==> config.mk <==
export PLATFORM = ihp-sg13g2
export DESIGN_NAME = adxl_spi3w_responder
export DESIGN_NICKNAME = d
export VERILOG_FILES = /design/src/rtl/adxl_resp_pkg.sv /design/src/rtl/adxl_spi3w_responder_sync.sv /design/src/rtl/adxl_spi3w_responder.sv
export SDC_FILE = /design/constraint.sdc
export NUM_CORES = 1
export LEC_CHECK = 0
export BUFFER_PORTS_ARGS = -buffer_cell sg13g2_buf_4
export CAP_MARGIN = 15
export CORE_MARGIN = 20
export CORE_UTILIZATION = 37
export CTS_CLUSTER_SIZE = 4
export DETAILED_ROUTE_END_ITERATION = 8
export GPL_TIMING_DRIVEN = 0
export REMOVE_ABC_BUFFERS = 1
export SLEW_MARGIN = 0
export SYNTH_ARGS = -nofsm -noshare
export SYNTH_HDL_FRONTEND = slang
export SYNTH_SLANG_ARGS = --single-unit
==> constraint.sdc <==
create_clock -name clk_clk -period 1.3 [get_ports clk_clk]
set_input_delay 0.325 -clock clk_clk [delete_from_list [all_inputs] [get_ports clk_clk]]
set_output_delay 0.325 -clock clk_clk [all_outputs]
set_load 0.005 [all_outputs]
==> src/rtl/adxl_resp_pkg.sv <==
// Shared definitions for the 3-wire SPI accelerometer responder.
// This file holds the register addresses, the bit positions and the frame FSM states.
package adxl_resp_pkg;

  localparam logic [5:0] ADDR_DEVID       = 6'h00;
  localparam logic [5:0] ADDR_BW_RATE     = 6'h2C;
  localparam logic [5:0] ADDR_POWER_CTL   = 6'h2D;
  localparam logic [5:0] ADDR_INT_ENABLE  = 6'h2E;
  localparam logic [5:0] ADDR_INT_SOURCE  = 6'h30;
  localparam logic [5:0] ADDR_DATA_FORMAT = 6'h31;
  localparam logic [5:0] ADDR_DATAX0      = 6'h32;
  localparam logic [5:0] ADDR_DATAX1      = 6'h33;
  localparam logic [5:0] ADDR_DATAY0      = 6'h34;
  localparam logic [5:0] ADDR_DATAY1      = 6'h35;
  localparam logic [5:0] ADDR_DATAZ0      = 6'h36;
  localparam logic [5:0] ADDR_DATAZ1      = 6'h37;

  localparam int DATA_READY_BIT = 7;
  localparam int INT_INVERT_BIT = 5;

  typedef enum logic [2:0] {
    IDLE,
    WAIT_CS_HIGH,
    CMD,
    WR,
    RD
  } state_e;

  function automatic logic is_data_addr(input logic [5:0] a);
    return (a >= ADDR_DATAX0) && (a <= ADDR_DATAZ1);
  endfunction

endpackage

==> src/rtl/adxl_spi3w_responder_sync.sv <==
// This module synchronizes SCLK, CS_N and SDAT into the clk domain and detects edges.
// Its outputs are one-cycle rise/fall strobes plus the synchronized levels.
module spi3w_sync_edge #(
  parameter int SYNC_STAGES = 2
) (
  input  logic clk_i,
  input  logic sclk_i,
  input  logic cs_n_i,
  input  logic sdat_i,
  output logic sclk_rise_o,
  output logic sclk_fall_o,
  output logic cs_fall_o,
  output logic cs_rise_o,
  output logic cs_lvl_o,
  output logic sdat_s_o
);

  logic [SYNC_STAGES-1:0] sclk_sq;
  logic [SYNC_STAGES-1:0] cs_sq;
  logic [SYNC_STAGES-1:0] sdat_sq;
  logic                   sclk_prev_q;
  logic                   cs_prev_q;

  // The chains are deliberately not reset. They keep tracking the pads during
  // reset, so releasing reset while CS_N is low cannot fake a CS_N falling edge.
  always_ff @(posedge clk_i) begin
    sclk_sq     <= {sclk_sq[SYNC_STAGES-2:0], sclk_i};
    cs_sq       <= {cs_sq[SYNC_STAGES-2:0], cs_n_i};
    sdat_sq     <= {sdat_sq[SYNC_STAGES-2:0], sdat_i};
    sclk_prev_q <= sclk_sq[SYNC_STAGES-1];
    cs_prev_q   <= cs_sq[SYNC_STAGES-1];
  end

  assign sclk_rise_o = ~sclk_prev_q &  sclk_sq[SYNC_STAGES-1];
  assign sclk_fall_o =  sclk_prev_q & ~sclk_sq[SYNC_STAGES-1];
  assign cs_rise_o   = ~cs_prev_q   &  cs_sq[SYNC_STAGES-1];
  assign cs_fall_o   =  cs_prev_q   & ~cs_sq[SYNC_STAGES-1];
  assign cs_lvl_o    =  cs_sq[SYNC_STAGES-1];
  assign sdat_s_o    =  sdat_sq[SYNC_STAGES-1];

endmodule

==> src/rtl/adxl_spi3w_responder.sv <==
// This module is an ADXL-style 3-wire SPI responder with a reduced register map.
// Fabric samples are captured here, and a Nios SPI master reads them over the bus.
module adxl_spi3w_responder
  import adxl_resp_pkg::*;
#(
  parameter logic [7:0] DEVID       = 8'hE5,
  parameter int         SYNC_STAGES = 2
) (
  input  logic        clk_clk,
  input  logic        reset_reset,
  input  logic        spi_sclk,
  input  logic        spi_cs_n,
  input  logic        spi_sdat_i,
  output logic        spi_sdat_o,
  output logic        spi_sdat_oe,
  output logic        spi_int,
  input  logic        sample_valid,
  input  logic [15:0] sample_x,
  input  logic [15:0] sample_y,
  input  logic [15:0] sample_z
);

  logic sclk_rise, sclk_fall, cs_fall, cs_rise, cs_lvl, sdat_s;

  spi3w_sync_edge #(.SYNC_STAGES(SYNC_STAGES)) u_sync (
    .clk_i       (clk_clk),
    .sclk_i      (spi_sclk),
    .cs_n_i      (spi_cs_n),
    .sdat_i      (spi_sdat_i),
    .sclk_rise_o (sclk_rise),
    .sclk_fall_o (sclk_fall),
    .cs_fall_o   (cs_fall),
    .cs_rise_o   (cs_rise),
    .cs_lvl_o    (cs_lvl),
    .sdat_s_o    (sdat_s)
  );

  state_e      state_q, state_d;
  logic [2:0]  bit_cnt_q, bit_cnt_d;
  logic [2:0]  tx_cnt_q, tx_cnt_d;
  logic [6:0]  rx_q, rx_d;
  logic [7:0]  tx_q, tx_d;
  logic        mb_q, mb_d;
  logic [5:0]  addr_q, addr_d;
  logic        sdat_o_q, sdat_o_d;
  logic        sdat_oe_q, sdat_oe_d;
  logic        int_q, int_d;
  logic [7:0]  bw_rate_q, bw_rate_d;
  logic [7:0]  power_ctl_q, power_ctl_d;
  logic [7:0]  int_enable_q, int_enable_d;
  logic [7:0]  data_format_q, data_format_d;
  logic [15:0] x_q, x_d, y_q, y_d, z_q, z_d;
  logic [15:0] pend_x_q, pend_x_d, pend_y_q, pend_y_d, pend_z_q, pend_z_d;
  logic        pend_vld_q, pend_vld_d;
  logic        data_ready_q, data_ready_d;
  logic        rd_data_q, rd_data_d;

  logic [7:0]  rx_byte;
  logic [7:0]  rd_byte;
  logic [5:0]  addr_nxt;
  logic        busy;

  always_comb begin
    rd_byte = 8'h00;
    case (addr_q)
      ADDR_DEVID:       rd_byte = DEVID;
      ADDR_BW_RATE:     rd_byte = bw_rate_q;
      ADDR_POWER_CTL:   rd_byte = power_ctl_q;
      ADDR_INT_ENABLE:  rd_byte = int_enable_q;
      ADDR_INT_SOURCE:  rd_byte[DATA_READY_BIT] = data_ready_q;
      ADDR_DATA_FORMAT: rd_byte = data_format_q;
      ADDR_DATAX0:      rd_byte = x_q[7:0];
      ADDR_DATAX1:      rd_byte = x_q[15:8];
      ADDR_DATAY0:      rd_byte = y_q[7:0];
      ADDR_DATAY1:      rd_byte = y_q[15:8];
      ADDR_DATAZ0:      rd_byte = z_q[7:0];
      ADDR_DATAZ1:      rd_byte = z_q[15:8];
      default:          rd_byte = 8'h00;
    endcase
  end

  assign rx_byte  = {rx_q, sdat_s};
  assign addr_nxt = mb_q ? addr_q + 6'd1 : addr_q;
  // A read frame that has touched, or is about to touch, the data registers
  // must see one coherent sample, so new samples are parked until CS_N rises.
  assign busy     = (state_q == RD) && (rd_data_q || is_data_addr(addr_q));

  always_comb begin
    state_d       = state_q;
    bit_cnt_d     = bit_cnt_q;
    tx_cnt_d      = tx_cnt_q;
    rx_d          = rx_q;
    tx_d          = tx_q;
    mb_d          = mb_q;
    addr_d        = addr_q;
    sdat_o_d      = sdat_o_q;
    sdat_oe_d     = sdat_oe_q;
    bw_rate_d     = bw_rate_q;
    power_ctl_d   = power_ctl_q;
    int_enable_d  = int_enable_q;
    data_format_d = data_format_q;
    x_d           = x_q;
    y_d           = y_q;
    z_d           = z_q;
    pend_x_d      = pend_x_q;
    pend_y_d      = pend_y_q;
    pend_z_d      = pend_z_q;
    pend_vld_d    = pend_vld_q;
    data_ready_d  = data_ready_q;
    rd_data_d     = rd_data_q;

    case (state_q)
      IDLE: begin
        if (cs_fall) begin
          state_d   = CMD;
          bit_cnt_d = 3'd0;
        end else if (!cs_lvl) begin
          state_d = WAIT_CS_HIGH;
        end
      end
      WAIT_CS_HIGH: begin
        if (cs_lvl) state_d = IDLE;
      end
      CMD: begin
        if (sclk_rise) begin
          rx_d      = rx_byte[6:0];
          bit_cnt_d = bit_cnt_q + 3'd1;
          if (bit_cnt_q == 3'd7) begin
            mb_d      = rx_byte[6];
            addr_d    = rx_byte[5:0];
            tx_cnt_d  = 3'd7;
            rd_data_d = 1'b0;
            state_d   = rx_byte[7] ? RD : WR;
          end
        end
      end
      WR: begin
        if (sclk_rise) begin
          rx_d      = rx_byte[6:0];
          bit_cnt_d = bit_cnt_q + 3'd1;
          if (bit_cnt_q == 3'd7) begin
            case (addr_q)
              ADDR_BW_RATE:     bw_rate_d     = rx_byte;
              ADDR_POWER_CTL:   power_ctl_d   = rx_byte;
              ADDR_INT_ENABLE:  int_enable_d  = rx_byte;
              ADDR_DATA_FORMAT: data_format_d = rx_byte;
              default: ;
            endcase
            addr_d = addr_nxt;
          end
        end
      end
      RD: begin
        // tx_cnt_q == 7 means the previous byte is exhausted (or none loaded yet).
        if (sclk_fall) begin
          if (tx_cnt_q == 3'd7) begin
            sdat_o_d  = rd_byte[7];
            tx_d      = {rd_byte[6:0], 1'b0};
            tx_cnt_d  = 3'd0;
            sdat_oe_d = 1'b1;
            addr_d    = addr_nxt;
            if (is_data_addr(addr_q)) rd_data_d = 1'b1;
          end else begin
            sdat_o_d = tx_q[7];
            tx_d     = {tx_q[6:0], 1'b0};
            tx_cnt_d = tx_cnt_q + 3'd1;
          end
        end
      end
      default: state_d = IDLE;
    endcase

    if (cs_rise) begin
      state_d   = IDLE;
      sdat_oe_d = 1'b0;
      sdat_o_d  = 1'b0;
      rd_data_d = 1'b0;
    end

    // A new sample has priority over the pending buffer. Setting DATA_READY has priority over clearing it.
    if (sample_valid && (!busy || cs_rise)) begin
      x_d          = sample_x;
      y_d          = sample_y;
      z_d          = sample_z;
      data_ready_d = 1'b1;
      pend_vld_d   = 1'b0;
    end else if (sample_valid) begin
      pend_x_d   = sample_x;
      pend_y_d   = sample_y;
      pend_z_d   = sample_z;
      pend_vld_d = 1'b1;
    end else if (cs_rise && pend_vld_q) begin
      x_d          = pend_x_q;
      y_d          = pend_y_q;
      z_d          = pend_z_q;
      data_ready_d = 1'b1;
      pend_vld_d   = 1'b0;
    end else if (cs_rise && rd_data_q) begin
      data_ready_d = 1'b0;
    end

    int_d = (data_ready_q & int_enable_q[DATA_READY_BIT]) ^ data_format_q[INT_INVERT_BIT];
  end

  always_ff @(posedge clk_clk) begin
    if (reset_reset) begin
      state_q       <= IDLE;
      bit_cnt_q     <= 3'd0;
      tx_cnt_q      <= 3'd7;
      rx_q          <= 7'd0;
      tx_q          <= 8'd0;
      mb_q          <= 1'b0;
      addr_q        <= 6'd0;
      sdat_o_q      <= 1'b0;
      sdat_oe_q     <= 1'b0;
      int_q         <= 1'b0;
      bw_rate_q     <= 8'd0;
      power_ctl_q   <= 8'd0;
      int_enable_q  <= 8'd0;
      data_format_q <= 8'd0;
      x_q           <= 16'd0;
      y_q           <= 16'd0;
      z_q           <= 16'd0;
      pend_x_q      <= 16'd0;
      pend_y_q      <= 16'd0;
      pend_z_q      <= 16'd0;
      pend_vld_q    <= 1'b0;
      data_ready_q  <= 1'b0;
      rd_data_q     <= 1'b0;
    end else begin
      state_q       <= state_d;
      bit_cnt_q     <= bit_cnt_d;
      tx_cnt_q      <= tx_cnt_d;
      rx_q          <= rx_d;
      tx_q          <= tx_d;
      mb_q          <= mb_d;
      addr_q        <= addr_d;
      sdat_o_q      <= sdat_o_d;
      sdat_oe_q     <= sdat_oe_d;
      int_q         <= int_d;
      bw_rate_q     <= bw_rate_d;
      power_ctl_q   <= power_ctl_d;
      int_enable_q  <= int_enable_d;
      data_format_q <= data_format_d;
      x_q           <= x_d;
      y_q           <= y_d;
      z_q           <= z_d;
      pend_x_q      <= pend_x_d;
      pend_y_q      <= pend_y_d;
      pend_z_q      <= pend_z_d;
      pend_vld_q    <= pend_vld_d;
      data_ready_q  <= data_ready_d;
      rd_data_q     <= rd_data_d;
    end
  end

  assign spi_sdat_o  = sdat_o_q;
  assign spi_sdat_oe = sdat_oe_q;
  assign spi_int     = int_q;

endmodule

==> results.json, run 1 <==
{
  "cts.sinks": 172,
  "finClkSkew_ps": 6.63,
  "dpl.cell_count": 1225,
  "die_area_um2": 64600,
  "synth_area_leader_cell": "dfrbpq_1",
  "ant_nets": 0,
  "cp-startpoint": "addr_q[3]",
  "clkTransAtPathRegs_ps": 30,
  "synthTopCellsByArea": "dfrbpq_1, nand2_1, mux2_1",
  "fin_cells": 1359,
  "p_sw_mw": 2.17,
  "final_util": 0.518,
  "gp_congestion": 0.490,
  "p_int_mw": 11.3,
  "ys_ff_latch": 172,
  "dpl-instance-area_um2": 18500,
  "routedWlPerCell_um": 27.7,
  "highest_layer": "Metal5",
  "antenna_found_initial": 0,
  "synth_flop_cell": "dfrbpq_1",
  "cts_tree": "done",
  "ioPinCount": 57,
  "status": "finished with violations",
  "synthesis.area_um2": 17000,
  "drc": 0,
  "hp-start": "spi_sdat_i",
  "synthTopCellsByCount": "nand2_1, dfrbpq_1, nor2_1",
  "start_util": 0.382,
  "slew_viol_final": 0,
  "clk_latency_ps": 370,
  "max_slew.worst_pin.slew_ps": 281,
  "cts-root-buf": "buf_8",
  "firstDrtPassIters": 5,
  "relSlewSlack": 0.888,
  "syn_inst": 990,
  "path_cells": "buf_8 -> nand3b_1 -> o21ai_1 -> buf_2 -> a21oi_2 -> buf_2 -> buf_8 -> buf_8 -> nor2_1 -> nor3_2",
  "port_buffers": 56,
  "hold_buffers": 0,
  "cts_htree_levels": 5,
  "final-setup-viol-count": 93,
  "fin_area_um2": 23000,
  "wl_metal4_um": 1380,
  "worst-setup-path-type": "register to register",
  "worst_path_largest_cell_delay_ps": 190,
  "nNetsFinal": 1403,
  "row_count": 55,
  "p_comb_frac": 0.049,
  "layout-drive-gt1-share": 0.336,
  "cap_violations": 0,
  "wl_metal3_um": 16000,
  "seq_power_share": 0.545,
  "gr-total-overflow": 0,
  "cts_buffers": 49,
  "die_h_um": 254,
  "metal2Wirelength_um": 20300,
  "fin_crit_sh": 1.06,
  "n_tap_cell": 0,
  "ys_warn_count": 1,
  "path_buf_inv": 5,
  "drv_fanout": 1,
  "worstPathArrival_ps": 1620,
  "grt_first_pass_wirelength_um": 55100,
  "core-area_um2": 44400,
  "cpMaxStageDelayCell": "dfrbpq_2",
  "cts_buffer_depth": 3,
  "clock.fmax_mhz": 727,
  "fill_cells": 2418,
  "startpoint_type": "register",
  "synth_area_per_cell_um2": 17.1,
  "share_clk_of_total_power": 0.406,
  "power_switching_share": 0.162,
  "path_delay_family": "buffers and inverters",
  "die-width_um": 254,
  "critPathMostFrequentCell": "buf_8",
  "hold_class": "input pin to register",
  "path_max_fanout": 6,
  "drt_wl_total_um": 37700,
  "failed_checks": "max-fanout violations, negative setup slack",
  "grt_start_max_net_pins": 17,
  "hpwl_um": 26100,
  "grt_use_total": 0.0737,
  "finalPower_mw": 13.4,
  "synth.distinct_cells": 41,
  "vias": 7789,
  "diodes": 0,
  "yosysTopAreaCellShare": 0.497,
  "p_leak_nw": 1520,
  "setup_ws_ps": -75.0,
  "finalHoldViolCount": 0,
  "yosysSeqAreaShare": 0.497,
  "rsz0062_at_grt": "true",
  "fin_tns_setup_ps": -2820,
  "synth.most_common_cell": "nand2_1",
  "required_ps": 1550,
  "end_kind": "register",
  "first_iter_violations": 470,
  "post-route-min-period_ps": 1380,
  "grt_pass1_vias": 7830,
  "ir_worst_vdd_uv": 11700,
  "via_per_inst": 5.73,
  "syn_to_final_growth_pct": 35.5,
  "powerDensity_nw_per_um2": 585,
  "reg2reg_from": "addr_q[3]"
}
## final cells by class
| class | instances | area, um2 | area share |
|---|---|---|---|
| multi-input combinational | 717 | 7940 | 0.345 |
| sequential | 172 | 8440 | 0.367 |
| timing repair buffer | 227 | 3740 | 0.163 |
| tie | 172 | 1250 | 0.0543 |
| clock inverter | 12 | 65.3 | 0.00284 |
| clock buffer | 49 | 1500 | 0.0654 |
| inverter | 10 | 54.4 | 0.00237 |
## placed cells by master, fill, tap and decap left out, drive strengths merged
cell type	n
and4	7
nand2	211
or4	2
inv	22
nor2b	10
and2	9
nor4	7
mux4	1
or3	4
buf	276
mux2	63
nand2b	16
nor2	119
nand3	9
xor2	3
a22oi	22
and3	8
a221oi	12
nand4	3
or2	10
a21o	7
tiehi	172
nand3b	4
nor3	59
a21oi	109
dfrbpq	172
o21ai	22
## power by group through the flow
stage               sequential, mW  combinational (mW)  clock [mW]
floorplan                     7.36               0.248           0
global placement              7.39               0.446           0
detailed placement            7.38               0.490           0
CTS                           7.32               0.573        5.50
global route                  7.33               0.712        5.75
finish                        7.32               0.655        5.46
## cell families after synthesis
logic type,count (synthesis),share of synthesized area
DFF,172,0.497
buffers and inverters,100,0.0782
xor gates and xnor gates,3,0.00257
muxes,64,0.0696
other,1,0.000428
and+or+nand+nor,478,0.246
AOI/OAI and AO/OA,172,0.106
## stage by stage
stage / hold slack [ps] / worst slack (ps)
final: 40.0 / -75.0
after global placement: 185 / -2460
after CTS: 17.8 / -55.4
after detailed placement: 186 / -1110
after global routing: 2.93 / -153
after floorplan: 184 / -983
## routing by layer
layer | track usage | up-vias
Metal2 | 0.185 | 3527
Metal4 | 0.00214 | 2
Metal3 | 0.115 | 211
Metal1 | - | 4049
Metal5 | 0 | -
## final timing paths
kind / to / slack (ps) / depth (start not counted)
worst max-delay path: z_q[3] / -80 / 10
worst min-delay path: u_sync.sdat_sq[0] / 40 / 1
worst max register to register: z_q[3] / -80 / 10
worst min register to register: u_sync.cs_sq[1] / 190 / 0
## sequential cells by signal, indices dropped and copies added, names as in the netlist, 6 cells and up
name	cells
data_format_q	8
rx_q	7
x_q	16
power_ctl_q	8
int_enable_q	8
bw_rate_q	8
pend_y_q	16
tx_q	7
z_q	16
pend_z_q	16
y_q	16
addr_q	6
pend_x_q	16
## timing repair
item,4_1_cts,5_1_grt
gates resized for setup,196,168
setup buffers,44,34
pin swaps,72,93
endpoints found under the hold margin,0,0
setup endpoints to repair,147,147
gates cloned,0,0
No activity file was read; power rests on OpenSTA's default activity.
==> inputs of run 2 (changes only) <==
--- a/config.mk
+++ b/config.mk
@@ -7,8 +7,9 @@
 export LEC_CHECK = 0
 export BUFFER_PORTS_ARGS = -buffer_cell sg13g2_buf_4
 export CAP_MARGIN = 15
+export CORE_ASPECT_RATIO = 0.5
 export CORE_MARGIN = 20
-export CORE_UTILIZATION = 37
+export CORE_UTILIZATION = 25
 export CTS_CLUSTER_SIZE = 4
 export DETAILED_ROUTE_END_ITERATION = 8
 export GPL_TIMING_DRIVEN = 0
==> run 2 against run 1 <==
- the flow still finishes with violations (max-fanout violations, negative setup slack)
- first-iteration DRC count increased by 0.85%
- critical path depth unchanged
- final cell count increased by 1.8%
- combinational power increased by 9.0%
- worst setup slack improved by 5.4 ps
- sequential power about the same
- power increased by 17%
- non-clock buffer count increased by 24
- critical path type unchanged
- critical endpoint is now pend_y_q[9]
- largest cell class unchanged
- largest power group is now the clock network
==> results.json, run 2 (synthesis gave the netlist of run 1 again) <==
{
  "hold_buffers": 0,
  "startpoint_type": "register",
  "antenna_found_initial": 0,
  "relSlewSlack": 0.870,
  "mostFrequentLayoutCell": "tiehi",
  "core-area_um2": 66800,
  "die_h_um": 224,
  "status": "finished with violations",
  "post-route-min-period_ps": 1370,
  "die-width_um": 408,
  "grt_first_pass_wirelength_um": 56800,
  "grt_start_max_net_pins": 17,
  "max_slew.worst_pin.slew_ps": 327,
  "cts_buffers": 49,
  "fin_cells": 1383,
  "final-setup-viol-count": 57,
  "grt_pass1_vias": 7983,
  "setup_ws_ps": -69.6,
  "nNetsFinal": 1427,
  "drc": 0,
  "gp_congestion": 0.453,
  "finalPower_mw": 15.7,
  "path_max_fanout": 8,
  "diodes": 0,
  "mostFrequentLayoutCells": "tiehi, dfrbpq_1, nand2_1",
  "finalHoldViolCount": 0,
  "rsz0062_at_grt": "true",
  "fin_area_um2": 24300,
  "syn_to_final_growth_pct": 43.2,
  "ant_nets": 0,
  "cts_tree": "done",
  "port_buffers": 56,
  "die_area_um2": 91600,
  "row_count": 48,
  "fin_tns_setup_ps": -1580,
  "start_util": 0.254,
  "dp_slack_ps": -1350,
  "drt_wl_total_um": 39500,
  "clock.fmax_mhz": 730,
  "hpwl_um": 25500,
  "via_per_inst": 5.88,
  "clk_latency_ps": 290,
  "slew_viol_final": 0,
  "n_tap_cell": 0,
  "powerDensity_nw_per_um2": 645,
  "layout-drive-gt1-share": 0.367,
  "clkTransAtPathRegs_ps": 20,
  "cts.sinks": 172,
  "firstDrtPassIters": 5,
  "final_util": 0.364,
  "fin_crit_sh": 1.05,
  "ioPinCount": 57,
  "first_iter_violations": 474,
  "worstPathArrival_ps": 1530,
  "dpl-instance-area_um2": 18400,
  "p_leak_nw": 2880,
  "dpl.cell_count": 1221,
  "worst-setup-path-type": "register to register",
  "end_kind": "register",
  "cap_violations": 0,
  "grt_use_total": 0.0518,
  "finClkSkew_ps": 11.7,
  "gr-total-overflow": 0,
  "drv_fanout": 1,
  "cts_htree_levels": 5,
  "cts_buffer_depth": 3,
  "routedWlPerCell_um": 28.5,
  "failed_checks": "max-fanout violations, negative setup slack",
  "required_ps": 1460,
  "hold_class": "input pin to register",
  "cts-root-buf": "buf_16",
  "ir_worst_vdd_uv": 14300,
  "vias": 8132,
  "hold_slack_ps": 122
}
-- run 2: changes by cell type in the layout (fill, tap and decap cells not counted), moves of 2 or more --
cell,previous run,this run
nor2_1,77,45
a21oi_1,58,55
nor3_2,39,49
nor2_2,42,74
buf_4,75,69
buf_16,42,79
a21oi_2,51,54
buf_2,21,23
buf_8,65,38
nor3_1,20,10
buf_1,73,91
-- run 2: power breakdown --
group          internal, mW  switching (mW)
logic                 0.347           0.367
clock network          5.48            2.13
registers              7.28          0.0497
-- run 2: area by class of cell --
type,instances,area (um2)
flip-flops and latches,172,8440
fillers,4022,42500
clock buffers,49,2220
multi-input cells,717,8140
inverters,10,54.4
tie cells,172,1250
clock inverters,12,65.3
repair buffers,251,4130
-- run 2: final timing paths --
| path | startpoint | end | slack, ps | depth (start not counted) |
|---|---|---|---|---|
| worst max-delay path | addr_q[3] | pend_y_q[9] | -70 | 10 |
| worst min-delay path | spi_sclk | u_sync.sclk_sq[0] | 120 | 1 |
| worst max register to register | addr_q[3] | pend_y_q[9] | -70 | 10 |
| worst min register to register | u_sync.cs_sq[0] | u_sync.cs_sq[1] | 190 | 0 |
-- run 2: what timing repair did --
item | in CTS | in global routing
endpoints found under the setup margin | 146 | 145
pin swaps | 74 | 107
setup buffers | 69 | 47
gates resized for setup | 240 | 192
-- run 2: worst max-delay path, stage by stage, from the launching register on --
cell and delay [ps]:
dfrbpq_2 190, buf_8 80, nand3b_1 140, o21ai_1 150, buf_2 130, and3_2 160
buf_8 100, buf_16 80, buf_1 80, nand2_2 60, a21oi_2 70
-- run 2: per-layer routing --
layer / routed length (um) / global-route usage
Metal5: 29 / 0
Metal4: 2230 / 0.000137
Metal3: 14900 / 0.0742
Metal2: 22300 / 0.139
==> inputs of run 3 (changes only) <==
--- a/config.mk
+++ b/config.mk
@@ -5,6 +5,7 @@
 export SDC_FILE = /design/constraint.sdc
 export NUM_CORES = 1
 export LEC_CHECK = 0
+export ABC_AREA = 1
 export BUFFER_PORTS_ARGS = -buffer_cell sg13g2_buf_4
 export CAP_MARGIN = 15
 export CORE_ASPECT_RATIO = 0.5
==> run 3 against run 2 <==
- the run still ends with max-fanout violations, negative setup slack unresolved
- worst setup slack lost 100 ps
- final cell count grew 7.9%
- clock power is essentially flat
- design area shrank 3.0%
- die area shrank 4.3%
- hold slack gained 10 ps
- core utilization grew 1.4 points
- clock skew shrank 7.4 ps
- sequential share of layout area grew 1.1 points
- synthesized cell count grew 11%
- clock-buffer cell count is the same
- critical endpoint is now x_q[8]
==> results.json, run 3 <==
{
  "end_kind": "register",
  "required_ps": 1450,
  "synth_area_per_cell_um2": 14.7,
  "slew_viol_final": 0,
  "firstDrtPassIters": 5,
  "die_h_um": 220,
  "reg2reg_from": "addr_q[5]",
  "p_leak_nw": 2650,
  "clock.fmax_mhz": 678,
  "yosysTopAreaCellShare": 0.523,
  "ant_nets": 0,
  "layout-drive-gt1-share": 0.210,
  "nNetsFinal": 1536,
  "row_count": 46,
  "gp_congestion": 0.453,
  "synthTopCellsByCount": "o21ai_1, dfrbpq_1, a21oi_1",
  "r2r-end": "x_q[8]",
  "setup_ws_ps": -174,
  "synth.most_common_cell": "o21ai_1",
  "post-route-min-period_ps": 1470,
  "mostFrequentLayoutCells": "o21ai_1, tiehi, a21oi_1",
  "status": "finished with violations",
  "fin_area_um2": 23600,
  "cts_buffers": 49,
  "wl_metal3_um": 16400,
  "cts-root-buf": "buf_16",
  "hp-start": "spi_cs_n",
  "ir_worst_vdd_uv": 13900,
  "synth_flop_cell": "dfrbpq_1",
  "ys_warn_count": 1,
  "grt_pass1_vias": 8459,
  "cap_violations": 0,
  "finalHoldViolCount": 0,
  "rsz0062_at_grt": "true",
  "p_sw_mw": 3.31,
  "hold_slack_ps": 132,
  "clkTransAtPathRegs_ps": 20,
  "path_max_fanout": 8,
  "powerDensity_nw_per_um2": 719,
  "hold_class": "input pin to register",
  "cts.sinks": 172,
  "clk_latency_ps": 280,
  "p_comb_frac": 0.104,
  "diodes": 0,
  "path_cells": "nand2_2 -> nor2_2 -> o21ai_1 -> nand2_1 -> nand2_2 -> nand2_2 -> buf_8 -> buf_16 -> nand2_2 -> buf_8 -> buf_4 -> buf_16 -> o21ai_1 -> a21oi_1",
  "syn_inst": 1097,
  "critPathMostFrequentCell": "nand2_2",
  "power_switching_share": 0.195,
  "hold_depth": 1,
  "ys_ff_latch": 172,
  "finClkSkew_ps": 4.34,
  "gr-total-overflow": 0,
  "worstRegToRegCells": 14,
  "r2r_slack_ps": -170,
  "startpoint_type": "register",
  "relSlewSlack": 0.876,
  "seq_power_share": 0.447,
  "share_clk_of_total_power": 0.449,
  "port_buffers": 56,
  "wl_metal4_um": 2550,
  "synthTopCellsByArea": "dfrbpq_1, o21ai_1, a21oi_1",
  "yosysSeqAreaShare": 0.523,
  "drt_wl_total_um": 41000,
  "fin_crit_sh": 1.13,
  "grt_use_total": 0.0587,
  "mostFrequentLayoutCell": "o21ai_1",
  "cts_htree_levels": 5,
  "n_tap_cell": 0,
  "metal2Wirelength_um": 22100,
  "start_util": 0.259,
  "core-area_um2": 62300,
  "cts_buffer_depth": 3,
  "grt_first_pass_wirelength_um": 60900,
  "via_per_inst": 5.88,
  "ioPinCount": 57,
  "vias": 8768,
  "grt_start_max_net_pins": 17,
  "worstPathArrival_ps": 1630,
  "die_area_um2": 87600,
  "worst_path_largest_cell_delay_ps": 200,
  "drv_fanout": 1,
  "synth_area_leader_cell": "dfrbpq_1",
  "hpwl_um": 27100,
  "p_int_mw": 13.6,
  "cpMaxStageDelayCell": "dfrbpq_2",
  "synthesis.area_um2": 16100,
  "cts_tree": "done",
  "fill_cells": 3731,
  "drc": 0,
  "max_slew.worst_pin.slew_ps": 312,
  "failed_checks": "max-fanout violations, negative setup slack",
  "syn_to_final_growth_pct": 46.2,
  "final-setup-viol-count": 111,
  "worst-setup-path-type": "register to register",
  "dpl-instance-area_um2": 18100,
  "antenna_found_initial": 0,
  "final_util": 0.378,
  "holdPathEnd": "u_sync.cs_sq[0]",
  "synth.distinct_cells": 25,
  "multi_input_area_um2": 6370,
  "routedWlPerCell_um": 27.5,
  "first_iter_violations": 553,
  "regArea_um2": 8440,
  "die-width_um": 399
}
## run 3: cells by family after synthesis
kind of cell / synth area share
buffers and inverters: 0.0995
DFF: 0.523
and+or+nand+nor: 0.168
AOI/OAI and AO/OA: 0.206
other: 0.000450
xor gates and xnor gates: 0.00360
## run 3: how the worst max path moves through the flow
stage / from / endpoint / slack [ps] / cells past startpoint
after detailed placement: addr_q[5] / z_q[0] / -1490 / 16
after global placement: addr_q[5] / pend_x_q[5] / -3050 / 7
after global routing: addr_q[5] / z_q[4] / -300 / 14
after CTS: addr_q[5] / x_q[4] / -150 / 14
after floorplan: addr_q[5] / pend_x_q[0] / -1660 / 7
final: addr_q[5] / x_q[8] / -170 / 14
## run 3: stage by stage
step / setup slack (ps) / TNS, ps / total power [mW] / instances
6_report: -174 / -8630 / 16.9 / 1492
5_1_grt: -297 / -21270 / 17.4 / 1492
4_1_cts: -145 / -6880 / 16.8 / 1467
3_5_place_dp: -1490 / -118400 / 8.91 / 1352
3_3_place_gp: -3050 / -358490 / 8.92 / 1239
2_1_floorplan: -1660 / -162090 / 8.40 / 1183
## run 3: final cells by class
class / instances / area share
Sequential cell: 172 / 0.358
Tie cell: 172 / 0.0530
Inverter: 134 / 0.0337
Clock inverter: 12 / 0.00277
Multi-Input combinational cell: 705 / 0.270
Clock buffer: 49 / 0.0943
Timing Repair Buffer: 248 / 0.188
## run 3: routing by layer
metal	share of wire	track usage
Metal2	0.54	0.156
Metal3	0.40	0.0855
Metal4	0.062	0.00136
Metal5	0.000097	0
## run 3: timing repair
item | CTS | global route
pin swaps | 29 | 39
hold buffers | 0 | 0
setup buffers | 62 | 35
endpoints found under the setup margin | 159 | 156
gates resized for setup | 278 | 95
## run 3: power groups by stage
stage                     sequential, mW  clock, mW  combinational (mW)
after floorplan                     7.56          0               0.840
after global placement              7.61          0                1.32
after detailed placement            7.61          0                1.29
after CTS                           7.57       7.60                1.59
after global routing                7.60       7.87                1.93
final                               7.58       7.60                1.76
## run 3: worst max-delay path: cells and delay by family, from the launching register on
family / cells / cell delay (ps)
flip-flops: 1 / 200
buffers and inverters: 5 / 450
AND/OR/NAND/NOR: 6 / 430
AO/OA/AOI/OAI: 3 / 270
